File: config.mk
export PLATFORM = ihp-sg13g2
export DESIGN_NAME = ghostbus_host
export DESIGN_NICKNAME = d
export VERILOG_FILES = /design/src/rtl/ghostbus_host.sv
export SDC_FILE = /design/constraint.sdc
export NUM_CORES = 1
export LEC_CHECK = 0
export BUFFER_PORTS_ARGS = -buffer_cell sg13g2_buf_2
export CELL_PAD_IN_SITES_DETAIL_PLACEMENT = 0
export CELL_PAD_IN_SITES_GLOBAL_PLACEMENT = 1
export CORE_ASPECT_RATIO = 0.6
export CORE_MARGIN = 20
export CORE_UTILIZATION = 35
export DETAILED_ROUTE_END_ITERATION = 8
export PLACE_DENSITY_LB_ADDON = 0.1
export SLEW_MARGIN = 20
export SYNTH_ARGS = -nofsm -noshare
export SYNTH_HDL_FRONTEND = slang
export SYNTH_SLANG_ARGS = --single-unit
File: constraint.sdc
create_clock -name gb_clk -period 1 [get_ports gb_clk]
set_clock_uncertainty 0.05 [all_clocks]
set_input_delay 0.2 -clock gb_clk [delete_from_list [all_inputs] [get_ports gb_clk]]
set_output_delay 0.2 -clock gb_clk [all_outputs]
set_load 0.03 [all_outputs]
File: src/rtl/ghostbus_host.sv
// ghostbus_host
//
// Bus initiator for a ghostbus-decoded register hierarchy. Takes one command
// at a time from a host-side stream (UART/Ethernet decoder, sequencer) and
// turns it into a single write strobe or read strobe on the ghostbus. Reads
// wait a fixed latency of RD cycles after the strobe, capture gb_rdata and
// return it on the response channel. Writes return a response with zero data.
//
// Handshakes: a transfer happens on a rising gb_clk edge where both valid and
// ready are high. cmd_ready is high only in IDLE and does not depend on
// cmd_valid. rsp_valid is high only in RESP and, once high, stays high with
// rsp_we/rsp_rdata stable until the edge where rsp_ready is also high.
//
// Parameters:
//   AW  ghostbus address width
//   DW  ghostbus data width
//   RD  read latency (cycles from gb_rstb high to gb_rdata valid), 1..255
//
// Ports:
//   gb_clk, gb_rst_n      clock (rising edge), async active-low reset
//   cmd_valid/cmd_ready   command handshake
//   cmd_we, cmd_addr,     command: 1 = write / 0 = read, address, write data
//   cmd_wdata
//   rsp_valid/rsp_ready   response handshake
//   rsp_we, rsp_rdata     response: echoed direction, read data (0 for writes)
//   gb_addr, gb_wdata     bus address / write data, held between transactions
//   gb_wen, gb_rstb       one-cycle write / read strobes
//   gb_rdata              bus read data
//   busy                  high whenever not in IDLE
//   dbg_state             current FSM state encoding
module ghostbus_host #(
    parameter int AW = 24,
    parameter int DW = 32,
    parameter int RD = 8
) (
    input  logic          gb_clk,
    input  logic          gb_rst_n,
    input  logic          cmd_valid,
    output logic          cmd_ready,
    input  logic          cmd_we,
    input  logic [AW-1:0] cmd_addr,
    input  logic [DW-1:0] cmd_wdata,
    output logic          rsp_valid,
    input  logic          rsp_ready,
    output logic          rsp_we,
    output logic [DW-1:0] rsp_rdata,
    output logic [AW-1:0] gb_addr,
    output logic [DW-1:0] gb_wdata,
    output logic          gb_wen,
    output logic          gb_rstb,
    input  logic [DW-1:0] gb_rdata,
    output logic          busy,
    output logic [2:0]    dbg_state
);

    typedef enum logic [2:0] {
        IDLE  = 3'd0,
        WSTB  = 3'd1,
        RSTB  = 3'd2,
        RWAIT = 3'd3,
        RESP  = 3'd4
    } state_t;

    localparam logic [7:0] RD_LOAD = 8'(RD);

    state_t     state;
    state_t     state_nxt;
    logic [7:0] lat_cnt;
    logic       we_q;

    // State register
    always_ff @(posedge gb_clk or negedge gb_rst_n) begin
        if (!gb_rst_n) begin
            state <= IDLE;
        end else begin
            state <= state_nxt;
        end
    end

    // Next state and strobes, all decoded from the registered state so the
    // strobes are exactly one cycle wide and can never overlap.
    always_comb begin
        state_nxt = state;
        cmd_ready = 1'b0;
        gb_wen    = 1'b0;
        gb_rstb   = 1'b0;
        rsp_valid = 1'b0;
        busy      = 1'b1;
        case (state)
            IDLE: begin
                busy = 1'b0;
                // The flop is held in IDLE during reset; gating with the
                // reset input keeps cmd_ready low until release.
                cmd_ready = gb_rst_n;
                if (cmd_valid) begin
                    state_nxt = cmd_we ? WSTB : RSTB;
                end
            end
            WSTB: begin
                gb_wen    = 1'b1;
                state_nxt = RESP;
            end
            RSTB: begin
                gb_rstb   = 1'b1;
                state_nxt = RWAIT;
            end
            RWAIT: begin
                if (lat_cnt <= 8'd1) begin
                    state_nxt = RESP;
                end
            end
            RESP: begin
                rsp_valid = 1'b1;
                if (rsp_ready) begin
                    state_nxt = IDLE;
                end
            end
            default: begin
                state_nxt = IDLE;
            end
        endcase
    end

    // Datapath registers
    always_ff @(posedge gb_clk or negedge gb_rst_n) begin
        if (!gb_rst_n) begin
            gb_addr   <= '0;
            gb_wdata  <= '0;
            rsp_rdata <= '0;
            we_q      <= 1'b0;
            lat_cnt   <= 8'd0;
        end else begin
            case (state)
                IDLE: begin
                    if (cmd_valid) begin
                        gb_addr <= cmd_addr;
                        we_q    <= cmd_we;
                        // Reads leave the last written data on the bus.
                        if (cmd_we) begin
                            gb_wdata <= cmd_wdata;
                        end
                    end
                end
                WSTB: begin
                    rsp_rdata <= '0;
                end
                RSTB: begin
                    lat_cnt <= RD_LOAD;
                end
                RWAIT: begin
                    // Counter is RD in the first RWAIT cycle, so reaching 1
                    // lands the capture edge RD cycles after the strobe cycle.
                    if (lat_cnt <= 8'd1) begin
                        rsp_rdata <= gb_rdata;
                    end else begin
                        lat_cnt <= lat_cnt - 8'd1;
                    end
                end
                default: begin
                end
            endcase
        end
    end

    assign rsp_we    = we_q;
    assign dbg_state = state;

endmodule

==> qor.csv, run 1 <==
stage,metric,value,unit
outcome,status,"complete, but fails checks",
outcome,failing checks,"max-fanout violations, negative setup slack",
detailed_routing,drt first-iter violations,93,
critical_path,arrival time at the worst endpoint,1000,ps
clocking,total CTS buffers,17,
grt,largest net degree at the start of global routing,17,
timing,Max Clock Freq,802,MHz
critical_path,CP Max Fanout,8,
yosys,"Avg Cell Area, Syn",22.7,um2
floorplan,CORE AREA,0.0208,mm2
timing,Final Cycle Share,125,%
timing,final setup vio count,105,
yosys,cell accounting for the most synthesized area,dfrbpq_1,
placement,gpl congestion,0.582,
yosys,synthesized net count,428,
grt,first-pass GRT wire length,27900,um
clocking,CTS Root Cell,buf_8,
power_and_ir_drop,Power Dens Cells,1610,mW/mm2
run,MaxCap Viol Count,0,
timing,Hold Slack,29.3,ps
timing,final worst slack,-248,ps
yosys,synthesized area,0.00762,mm2
yosys,YS warnings,1,
timing,relative slew slack,92.3,%
clocking,clock-pin transition on the worst setup and hold timing paths,30,ps
yosys,most frequent cells after synthesis,"100 x dfrbpq_1, 73 x o21ai_1, 59 x mux2_1, 40 x inv_1, 8 x buf_8",
detailed_routing,Routed Antenna Nets,0,
yosys,Yosys reg bits,100,
floorplan,Chip Height,154,um
final_layout,fin nets,715,
timing,Slew Limit Fails,0,
yosys,register area share after synthesis,64.3,%
grt,number of global-route vias before repair,3874,
floorplan,num rows,29,
floorplan,tap cells,0,
clocking,CTS Sinks,100,
floorplan,die area,0.0356,mm2
power_and_ir_drop,VDD IR max,14000,uV
final_layout,filler cell count,1127,
detailed_routing,routed via count,3311,
yosys,cells after synthesis,335,
floorplan,Initial Util,36.6,%
power_and_ir_drop,overall power,0.0186,W
detailed_routing,# DRC,0,
timing,unrepaired setup endpoints after global routing,yes,
grt,gr ovfl total,0,
timing,final setup TNS,-17570,ps
critical_path,Crit. End Element,primary output,
critical_path,Worst EP required,750,ps
clocking,htree depth,4,
yosys,most frequent cell after synthesis,dfrbpq_1,
final_layout,share of cells above drive strength 1,44.3,%
timing,pins over their fanout limit,1,
timing,"Hold Vio Cnt, Final",0,
placement,# port buffers,189,
worst_hold_path,hold crit path type,input port to flop,
timing,Slew @ Worst Pin,192,ps
final_layout,number of antenna diodes,0,
grt,initial antenna violation count,0,
yosys,count of cell types in the netlist,24,
critical_path,reg2reg path depth,7,
grt,Total Routing Usage GR,6.97,%
timing,min Tclk post-route,1250,ps
power_and_ir_drop,leak pwr,686,nW
yosys,top cell type's share of synthesized area,64.3,%
placement,HPWL after detailed placement,15000,um
detailed_routing,DR pass1 iterations,4,
detailed_routing,Vias/cell,5.21,
floorplan,I/O pin cnt,190,
worst_hold_path,depth of the worst hold-timing path,3,
floorplan,die width,230,um
clocking,CTS Buffer Depth,2,
detailed_routing,drt wl/cell,29.2,um
critical_path,CP Class,flop to primary output,
critical_path,startpoint types,flop,
yosys,Synth Flop Type,dfrbpq_1,
yosys,ranking of synthesized cells by area,"dfrbpq_1 64%, mux2_1 14%, o21ai_1 8.7%, inv_1 2.9%, buf_8 2.5%",
clocking,clock latency on the worst-skew pair,290,ps
detailed_routing,"wirelength, routed",18600,um
clocking,CTS tree,done,
final_layout,Area Growth Syn to Fin,52.0,%
[registers in the layout (all words and copies together) (netlist names)]
| signal | flops |
|---|---|
| lat_cnt | 8 |
| rsp_we | 1 |
| gb_wdata | 32 |
| rsp_rdata | 32 |
| gb_addr | 24 |
| dbg_state | 3 |
[logic make-up after synthesis]
logic type | after synthesis | synth area share [%]
flip-flops | 100 | 64.3
AO/OA/AOI/OAI | 85 | 10.5
multiplexers | 59 | 14.1
buffers and inverters | 58 | 6.95
AND/OR/NAND/NOR | 33 | 4.24
[final cells by class]
type                       instances  area (um2)  share of cell area (%)
multi-input combinational        177        2230                    19.2
sequential                       100        4900                    42.4
clock buffer                      20         771                    6.66
clock inverter                    12        65.3                   0.564
timing repair buffer             286        3380                    29.2
inverter                          40         227                    1.96
[worst paths after layout]
check                             start           end  slack [ps]
setup / recovery           dbg_state[0]       gb_rstb        -250
hold / removal              gb_rdata[7]  rsp_rdata[7]          30
setup reg to reg           dbg_state[1]    lat_cnt[6]        -220
hold reg to reg              lat_cnt[7]    lat_cnt[7]         230
max in group asynchronous      gb_rst_n  gb_wdata[23]         450
min in group asynchronous      gb_rst_n   gb_wdata[2]         110
[power breakdown]
part | internal, W | switching, W | total, W
sequential | 0.00780 | 0.000585 | 0.00839
combinational | 0.00311 | 0.00343 | 0.00654
clock | 0.00246 | 0.00122 | 0.00368
[layer usage]
layer   track usage [%]  share of wire [%]  wire length, um  vias to the layer above
Metal5                0                  0                0                        -
Metal4                0               0.29               53                        0
Metal3             11.6                 44             8230                       20
Metal2             16.9                 55            10300                     1484
Metal1                -                  -                -                     1807
[metrics by stage]
stage	utilization, %	cells	cell area [um2]	setup WS, ps
floorplan	-	335	7690	-104
global placement	47.7	583	9940	-91.1
detailed placement	47.7	583	9940	-111
CTS	54.4	628	11300	-274
global route	55.6	635	11600	-323
finish	55.6	635	11600	-248
[cells in the final DEF, fill, tap and decap left out, types with 2 or more instances in the layout]
master      n
mux2_1     59
a21oi_1     5
dfrbpq_2    3
buf_8      32
nor2_2      2
nor2_1      2
nand3_1     4
inv_2       2
buf_4       8
buf_1      45
dfrbpq_1   97
buf_16     26
o21ai_1    73
nand2b_1    3
buf_2     194
or2_1       5
inv_1      49
nor3_2      4
a21o_1      4
nand2_2     6
[critical path: stages, from the launching register on]
cell and delay, ps:
dfrbpq_2 200, buf_8 90, or2_1 110, or2_1 140, inv_2 70, buf_8 90
[what timing repair did]
action / in CTS / in global routing
setup buffers: 13 / 10
pin swaps: 7 / 13
hold buffers: 1 / 0
setup endpoints to repair: 98 / 105
hold endpoints to repair: 1 / 0
resized for setup: 53 / 22
(Power assumes the default switching activity.)
==> run 2: changes to the inputs <==
--- a/config.mk
+++ b/config.mk
@@ -12,6 +12,7 @@
 export CORE_MARGIN = 20
 export CORE_UTILIZATION = 35
 export DETAILED_ROUTE_END_ITERATION = 8
+export MAX_ROUTING_LAYER = Metal4
 export PLACE_DENSITY_LB_ADDON = 0.1
 export SLEW_MARGIN = 20
 export SYNTH_ARGS = -nofsm -noshare
==> run 2 against run 1 <==
Effect of this change: the flow still finishes with violations (max-fanout violations, negative setup slack); cell area unchanged; count of clock-buffer cells in the layout unchanged; critical path depth unchanged; die area unchanged; flip-flop and latch count unchanged; register-to-register slack about the same; setup slack worse by 7.6 ps; first-iteration DRC count up 25%.
==> qor.csv, run 2 (synthesized netlist as in run 1, its figures left out) <==
stage,metric,value,unit
outcome,status,"complete, but fails checks",
outcome,failing checks,"max-fanout violations, negative setup slack",
detailed_routing,routed via count,3325,
detailed_routing,drt first-iter violations,116,
power_and_ir_drop,logic gate share of total power,35.1,%
timing,Slew @ Worst Pin,192,ps
detailed_routing,# DRC,0,
critical_path,CP Max Fanout,8,
timing,Final Cycle Share,126,%
power_and_ir_drop,Power Dens Cells,1610,mW/mm2
worst_hold_path,hold crit path type,input port to flop,
critical_path,CP Depth,5,
placement,# port buffers,189,
clocking,CTS Root Cell,buf_8,
placement,Placed Cells,583,
placement,HPWL after detailed placement,15000,um
power_and_ir_drop,leak pwr,686,nW
critical_path,crit path cell chain,buf_8 > or2_1 > or2_1 > inv_2 > buf_8,
timing,min Tclk post-route,1260,ps
floorplan,tap cells,0,
clocking,CTS tree,done,
worst_hold_path,Hold Crit Start,gb_rdata[13],
power_and_ir_drop,Internal,0.0134,W
grt,gr ovfl total,0,
critical_path,R2R Setup Slk,-220,ps
floorplan,Initial Util,36.6,%
floorplan,I/O pin cnt,190,
timing,pins over their fanout limit,1,
placement,gpl congestion,0.729,
grt,Total Routing Usage GR,9.70,%
timing,"Hold Vio Cnt, Final",0,
power_and_ir_drop,Psw,0.00525,W
grt,first-pass GRT wire length,27900,um
clocking,total CTS buffers,17,
critical_path,startpoint types,flop,
critical_path,"delay-heaviest family, CP",buffers and inverters,
final_layout,final cell count without fillers,635,
final_layout,share of cells above drive strength 1,44.3,%
worst_hold_path,depth of the worst hold-timing path,3,
detailed_routing,"wirelength, routed",18600,um
detailed_routing,DR pass1 iterations,6,
final_layout,Area Growth Syn to Fin,52.0,%
critical_path,critical path's slowest cell,dfrbpq_2,
clocking,clock-pin transition on the worst setup and hold timing paths,30,ps
timing,relative slew slack,92.3,%
timing,unrepaired setup endpoints after global routing,yes,
clocking,htree depth,4,
detailed_routing,Routed Antenna Nets,0,
clocking,clock latency on the worst-skew pair,290,ps
critical_path,worst setup path startpoint,dbg_state[0],
timing,Hold Slack,26.9,ps
detailed_routing,drt wl/cell,29.2,um
detailed_routing,Vias/cell,5.24,
critical_path,Worst R2R Start,dbg_state[1],
final_layout,most frequent cells in the layout,"194 x buf_2, 97 x dfrbpq_1, 73 x o21ai_1",
grt,largest net degree at the start of global routing,17,
critical_path,r2r endpoint,lat_cnt[6],
critical_path,reg2reg path depth,7,
clocking,CTS Buffer Depth,2,
final_layout,fin nets,715,
floorplan,die area,0.0356,mm2
critical_path,"Buf+Inv Stages, Crit Path",3,
final_layout,number of antenna diodes,0,
timing,Max Clock Freq,797,MHz
critical_path,Setup crit end,gb_rstb,
grt,initial antenna violation count,0,
critical_path,CP Class,flop to primary output,
critical_path,critical path's largest stage delay,200,ps
clocking,CTS Sinks,100,
power_and_ir_drop,VDD IR max,14000,uV
timing,final setup vio count,105,
power_and_ir_drop,Clock power frac,19.9,%
final_layout,Util after Layout,55.6,%
run,MaxCap Viol Count,0,
floorplan,die width,230,um
power_and_ir_drop,overall power,0.0186,W
timing,final worst slack,-255,ps
floorplan,Chip Height,154,um
timing,Slew Limit Fails,0,
critical_path,Crit. End Element,primary output,
power_and_ir_drop,switch share,28.2,%
final_layout,Top Registers,"gb_wdata x32, rsp_rdata x32, gb_addr x24",
final_layout,"most common cell after layout, fill and taps aside",buf_2,
critical_path,arrival time at the worst endpoint,1010,ps
power_and_ir_drop,Reg power frac,45.0,%
timing,final setup TNS,-17670,ps
grt,number of global-route vias before repair,3906,
critical_path,Worst EP required,750,ps
floorplan,num rows,29,
floorplan,CORE AREA,0.0208,mm2
[run 2: cell counts in the layout (fill, tap and decap cells not counted)]
Identical to the previous run, type by type.
[run 2: power groups by stage]
stage | Sequential [W] | Clock (W) | Combinational [W]
finish | 0.00839 | 0.00370 | 0.00654
floorplan | 0.00984 | 0 | 0.00198
CTS | 0.00842 | 0.00378 | 0.00634
global route | 0.00854 | 0.00392 | 0.00697
detailed placement | 0.00844 | 0 | 0.00578
global placement | 0.00843 | 0 | 0.00575
[run 2: timing repair]
action / in CTS / in global routing
setup buffers: 13 / 10
setup endpoints to repair: 98 / 105
hold buffers: 1 / 0
gates cloned: 0 / 0
pin swaps: 7 / 13
resized for setup: 53 / 22
endpoints found under the hold margin: 1 / 0
[run 2: layer usage]
metal | share of wire, % | wire length, um | GRT usage (%)
Metal2 | 55 | 10200 | 16.9
Metal3 | 45 | 8280 | 11.6
Metal5 | 0 | 0 | -
Metal4 | 0.46 | 86 | 0
[run 2: metrics by stage]
step,cell area (um2),setup WS (ps)
2_1_floorplan,7690,-104
3_3_place_gp,9940,-91.1
3_5_place_dp,9940,-111
4_1_cts,11300,-274
5_1_grt,11600,-323
6_report,11600,-255
[run 2: cell type report]
type,instances,area (um2)
inverter,40,227
multi-input combinational,177,2230
sequential,100,4900
clock inverter,12,65.3
timing repair buffer,286,3380
fill,1127,9260
clock buffer,20,771
[run 2: worst min-delay path by stage]
stage / end / slack, ps
after floorplan: lat_cnt[7] / 200
after global placement: rsp_we / 230
after detailed placement: lat_cnt[7] / 230
after CTS: rsp_rdata[13] / 4
after global routing: rsp_rdata[13] / 1
final: rsp_rdata[13] / 30
[run 2: worst register-to-register path, stage delays in order, from the launching register on]
cell and delay [ps]:
dfrbpq_2 190, buf_1 90, buf_8 80, nand3b_1 160
a21oi_2 150, buf_1 110, mux2_1 160, a21o_1 110
==> run 3: changes to the inputs <==
--- a/config.mk
+++ b/config.mk
@@ -10,7 +10,8 @@
 export CELL_PAD_IN_SITES_GLOBAL_PLACEMENT = 1
 export CORE_ASPECT_RATIO = 0.6
 export CORE_MARGIN = 20
-export CORE_UTILIZATION = 35
+export CORE_UTILIZATION = 40
+export CTS_BUF_LIST = sg13g2_buf_2
 export DETAILED_ROUTE_END_ITERATION = 8
 export MAX_ROUTING_LAYER = Metal4
 export PLACE_DENSITY_LB_ADDON = 0.1
==> constraint.sdc (replaced) <==
create_clock -name gb_clk -period 1.4 [get_ports gb_clk]
set_clock_uncertainty 0.05 [all_clocks]
set_input_delay 0.28 -clock gb_clk [delete_from_list [all_inputs] [get_ports gb_clk]]
set_output_delay 0.28 -clock gb_clk [all_outputs]
set_load 0.03 [all_outputs]
==> run 3 against run 2 <==
Effect of this change: critical path type unchanged; register-to-register slack better by 320 ps; first-iteration DRC count is 47% higher; cell count is 4.9% lower; via count is 2.9% lower; worst hold slack better by 23 ps; wire length is 5.5% lower; the flow finishes with violations (max-fanout violations); flip-flop and latch count stayed put; sequential share of layout area is 7.0 points higher; die area is 9.9% lower; combinational power is 42% lower; utilization is 0.73 points lower; cell area is 14% lower.
==> qor.csv, run 3 (synthesized netlist as in run 1, its figures left out) <==
stage,metric,value,unit
outcome,status,"complete, but fails checks",
outcome,failing checks,max-fanout violations,
critical_path,arrival time at the worst endpoint,990,ps
critical_path,Worst R2R Start,lat_cnt[1],
final_layout,Area Growth Syn to Fin,30.5,%
critical_path,R2R Setup Slk,100,ps
power_and_ir_drop,Power Dens Cells,1070,mW/mm2
final_layout,share of cells above drive strength 1,37.9,%
floorplan,num rows,27,
timing,unrepaired setup endpoints after global routing,yes,
final_layout,fin nets,687,
floorplan,tap cells,0,
detailed_routing,Routed Antenna Nets,0,
timing,pins over their fanout limit,1,
final_layout,"most common cell after layout, fill and taps aside",buf_2,
timing,final setup TNS,0,ps
critical_path,Setup crit end,cmd_ready,
final_layout,most frequent cells in the layout,"210 x buf_2, 97 x dfrbpq_1, 73 x o21ai_1",
timing,"Hold Vio Cnt, Final",0,
critical_path,Worst EP required,1070,ps
final_layout,FF+latch area,0.00490,mm2
grt,initial antenna violation count,0,
power_and_ir_drop,VDD IR max,11000,uV
clocking,htree depth,4,
worst_hold_path,depth of the worst hold-timing path,3,
timing,min Tclk post-route,1320,ps
worst_hold_path,hold crit path type,input port to flop,
final_layout,Util after Layout,54.8,%
timing,Slew @ Worst Pin,248,ps
placement,HPWL after detailed placement,14600,um
clocking,CTS Buffer Depth,2,
clocking,CTS tree,done,
clocking,clock-pin transition on the worst setup and hold timing paths,80,ps
run,MaxCap Viol Count,0,
floorplan,I/O pin cnt,190,
grt,number of global-route vias before repair,3675,
detailed_routing,drt first-iter violations,171,
grt,gr ovfl total,0,
clocking,CTS Root Cell,buf_2,
final_layout,number of antenna diodes,0,
power_and_ir_drop,leak pwr,572,nW
critical_path,Crit. End Element,primary output,
floorplan,Initial Util,42.0,%
timing,Max Clock Freq,759,MHz
timing,final setup vio count,0,
detailed_routing,Vias/cell,5.35,
grt,first-pass GRT wire length,26300,um
floorplan,CORE AREA,0.0181,mm2
detailed_routing,"wirelength, routed",17500,um
critical_path,startpoint types,flop,
floorplan,Chip Height,147,um
detailed_routing,# DRC,0,
clocking,clock latency on the worst-skew pair,350,ps
timing,Final Cycle Share,94.1,%
detailed_routing,DR pass1 iterations,5,
grt,Total Routing Usage GR,10.2,%
critical_path,worst setup path startpoint,dbg_state[0],
placement,# port buffers,189,
critical_path,reg2reg path depth,6,
grt,largest net degree at the start of global routing,17,
floorplan,die width,218,um
detailed_routing,drt wl/cell,29.0,um
clocking,CTS Sinks,100,
final_layout,filler cell count,1019,
timing,Slew Limit Fails,0,
floorplan,die area,0.0320,mm2
clocking,total CTS buffers,17,
detailed_routing,routed via count,3230,
placement,gpl congestion,0.728,
final_layout,Top Registers,"gb_wdata x32, rsp_rdata x32, gb_addr x24",
critical_path,CP Max Fanout,6,
critical_path,CP Class,flop to primary output,
final_layout,Multi-input gate area,0.00220,mm2
critical_path,r2r endpoint,rsp_rdata[17],
timing,relative slew slack,90.1,%
==> run 3: changes by cell type in the layout (fill, tap and decap cells not counted), sizes merged <==
cell         delta
buf            -39
dlygate4sd3     +8
==> run 3: worst max-delay path, stage by stage, from the launching register on <==
cell and delay [ps]:
dfrbpq_2 240, nor3_2 150, and2_1 130, buf_4 110
==> run 3: how the worst min path moves through the flow <==
| stage | slack [ps] | endpoint | from |
|---|---|---|---|
| after floorplan | 200 | lat_cnt[7] | lat_cnt[7] |
| after global placement | 220 | lat_cnt[7] | lat_cnt[7] |
| after detailed placement | 230 | lat_cnt[7] | lat_cnt[7] |
| after CTS | 20 | rsp_rdata[5] | gb_rdata[5] |
| after global routing | 0.2 | gb_wdata[27] | cmd_wdata[27] |
| final | 50 | rsp_rdata[28] | gb_rdata[28] |
==> run 3: metal layers <==
layer	track usage, %	vias to the layer above	share of wire [%]	wire (um)
Metal1	-	1743	-	-
Metal2	17.7	1463	54	9520
Metal3	12.3	24	45	7840
Metal4	0	0	1.1	188
Metal5	-	-	0	0
==> run 3: layout make-up <==
| cell class | count | share of cell area (%) |
|---|---|---|
| flip-flops and latches | 100 | 49.3 |
| repair buffers | 258 | 24.1 |
| multi-input cells | 177 | 22.1 |
| inverters | 40 | 2.21 |
| clock buffers | 17 | 1.55 |
| clock inverters | 12 | 0.657 |
==> run 3: per-stage QoR <==
step           power [W]  instances  worst slack [ps]  area [um2]  hold WS (ps)
6_report          0.0107        604              82.8        9940          49.7
3_3_place_gp     0.00982        557               163        9450           225
4_1_cts           0.0107        586              12.4        9690          25.0
3_5_place_dp     0.00985        557               143        9450           226
5_1_grt           0.0112        604             -19.8        9940         0.161
2_1_floorplan    0.00839        335               154        7620           204
==> run 3: power by group <==
group,internal [W],switching (W),total [W]
sequential,0.00552,0.000459,0.00598
combinational,0.00159,0.00223,0.00382
clock,0.000264,0.000598,0.000862
==> run 3: timing repair <==
item | in CTS | in global routing
resized for setup | 5 | 7
hold buffers | 0 | 9
endpoints found under the hold margin | 0 | 9
pin swaps | 0 | 2
setup endpoints to repair | 3 | 7
setup buffers | 0 | 9
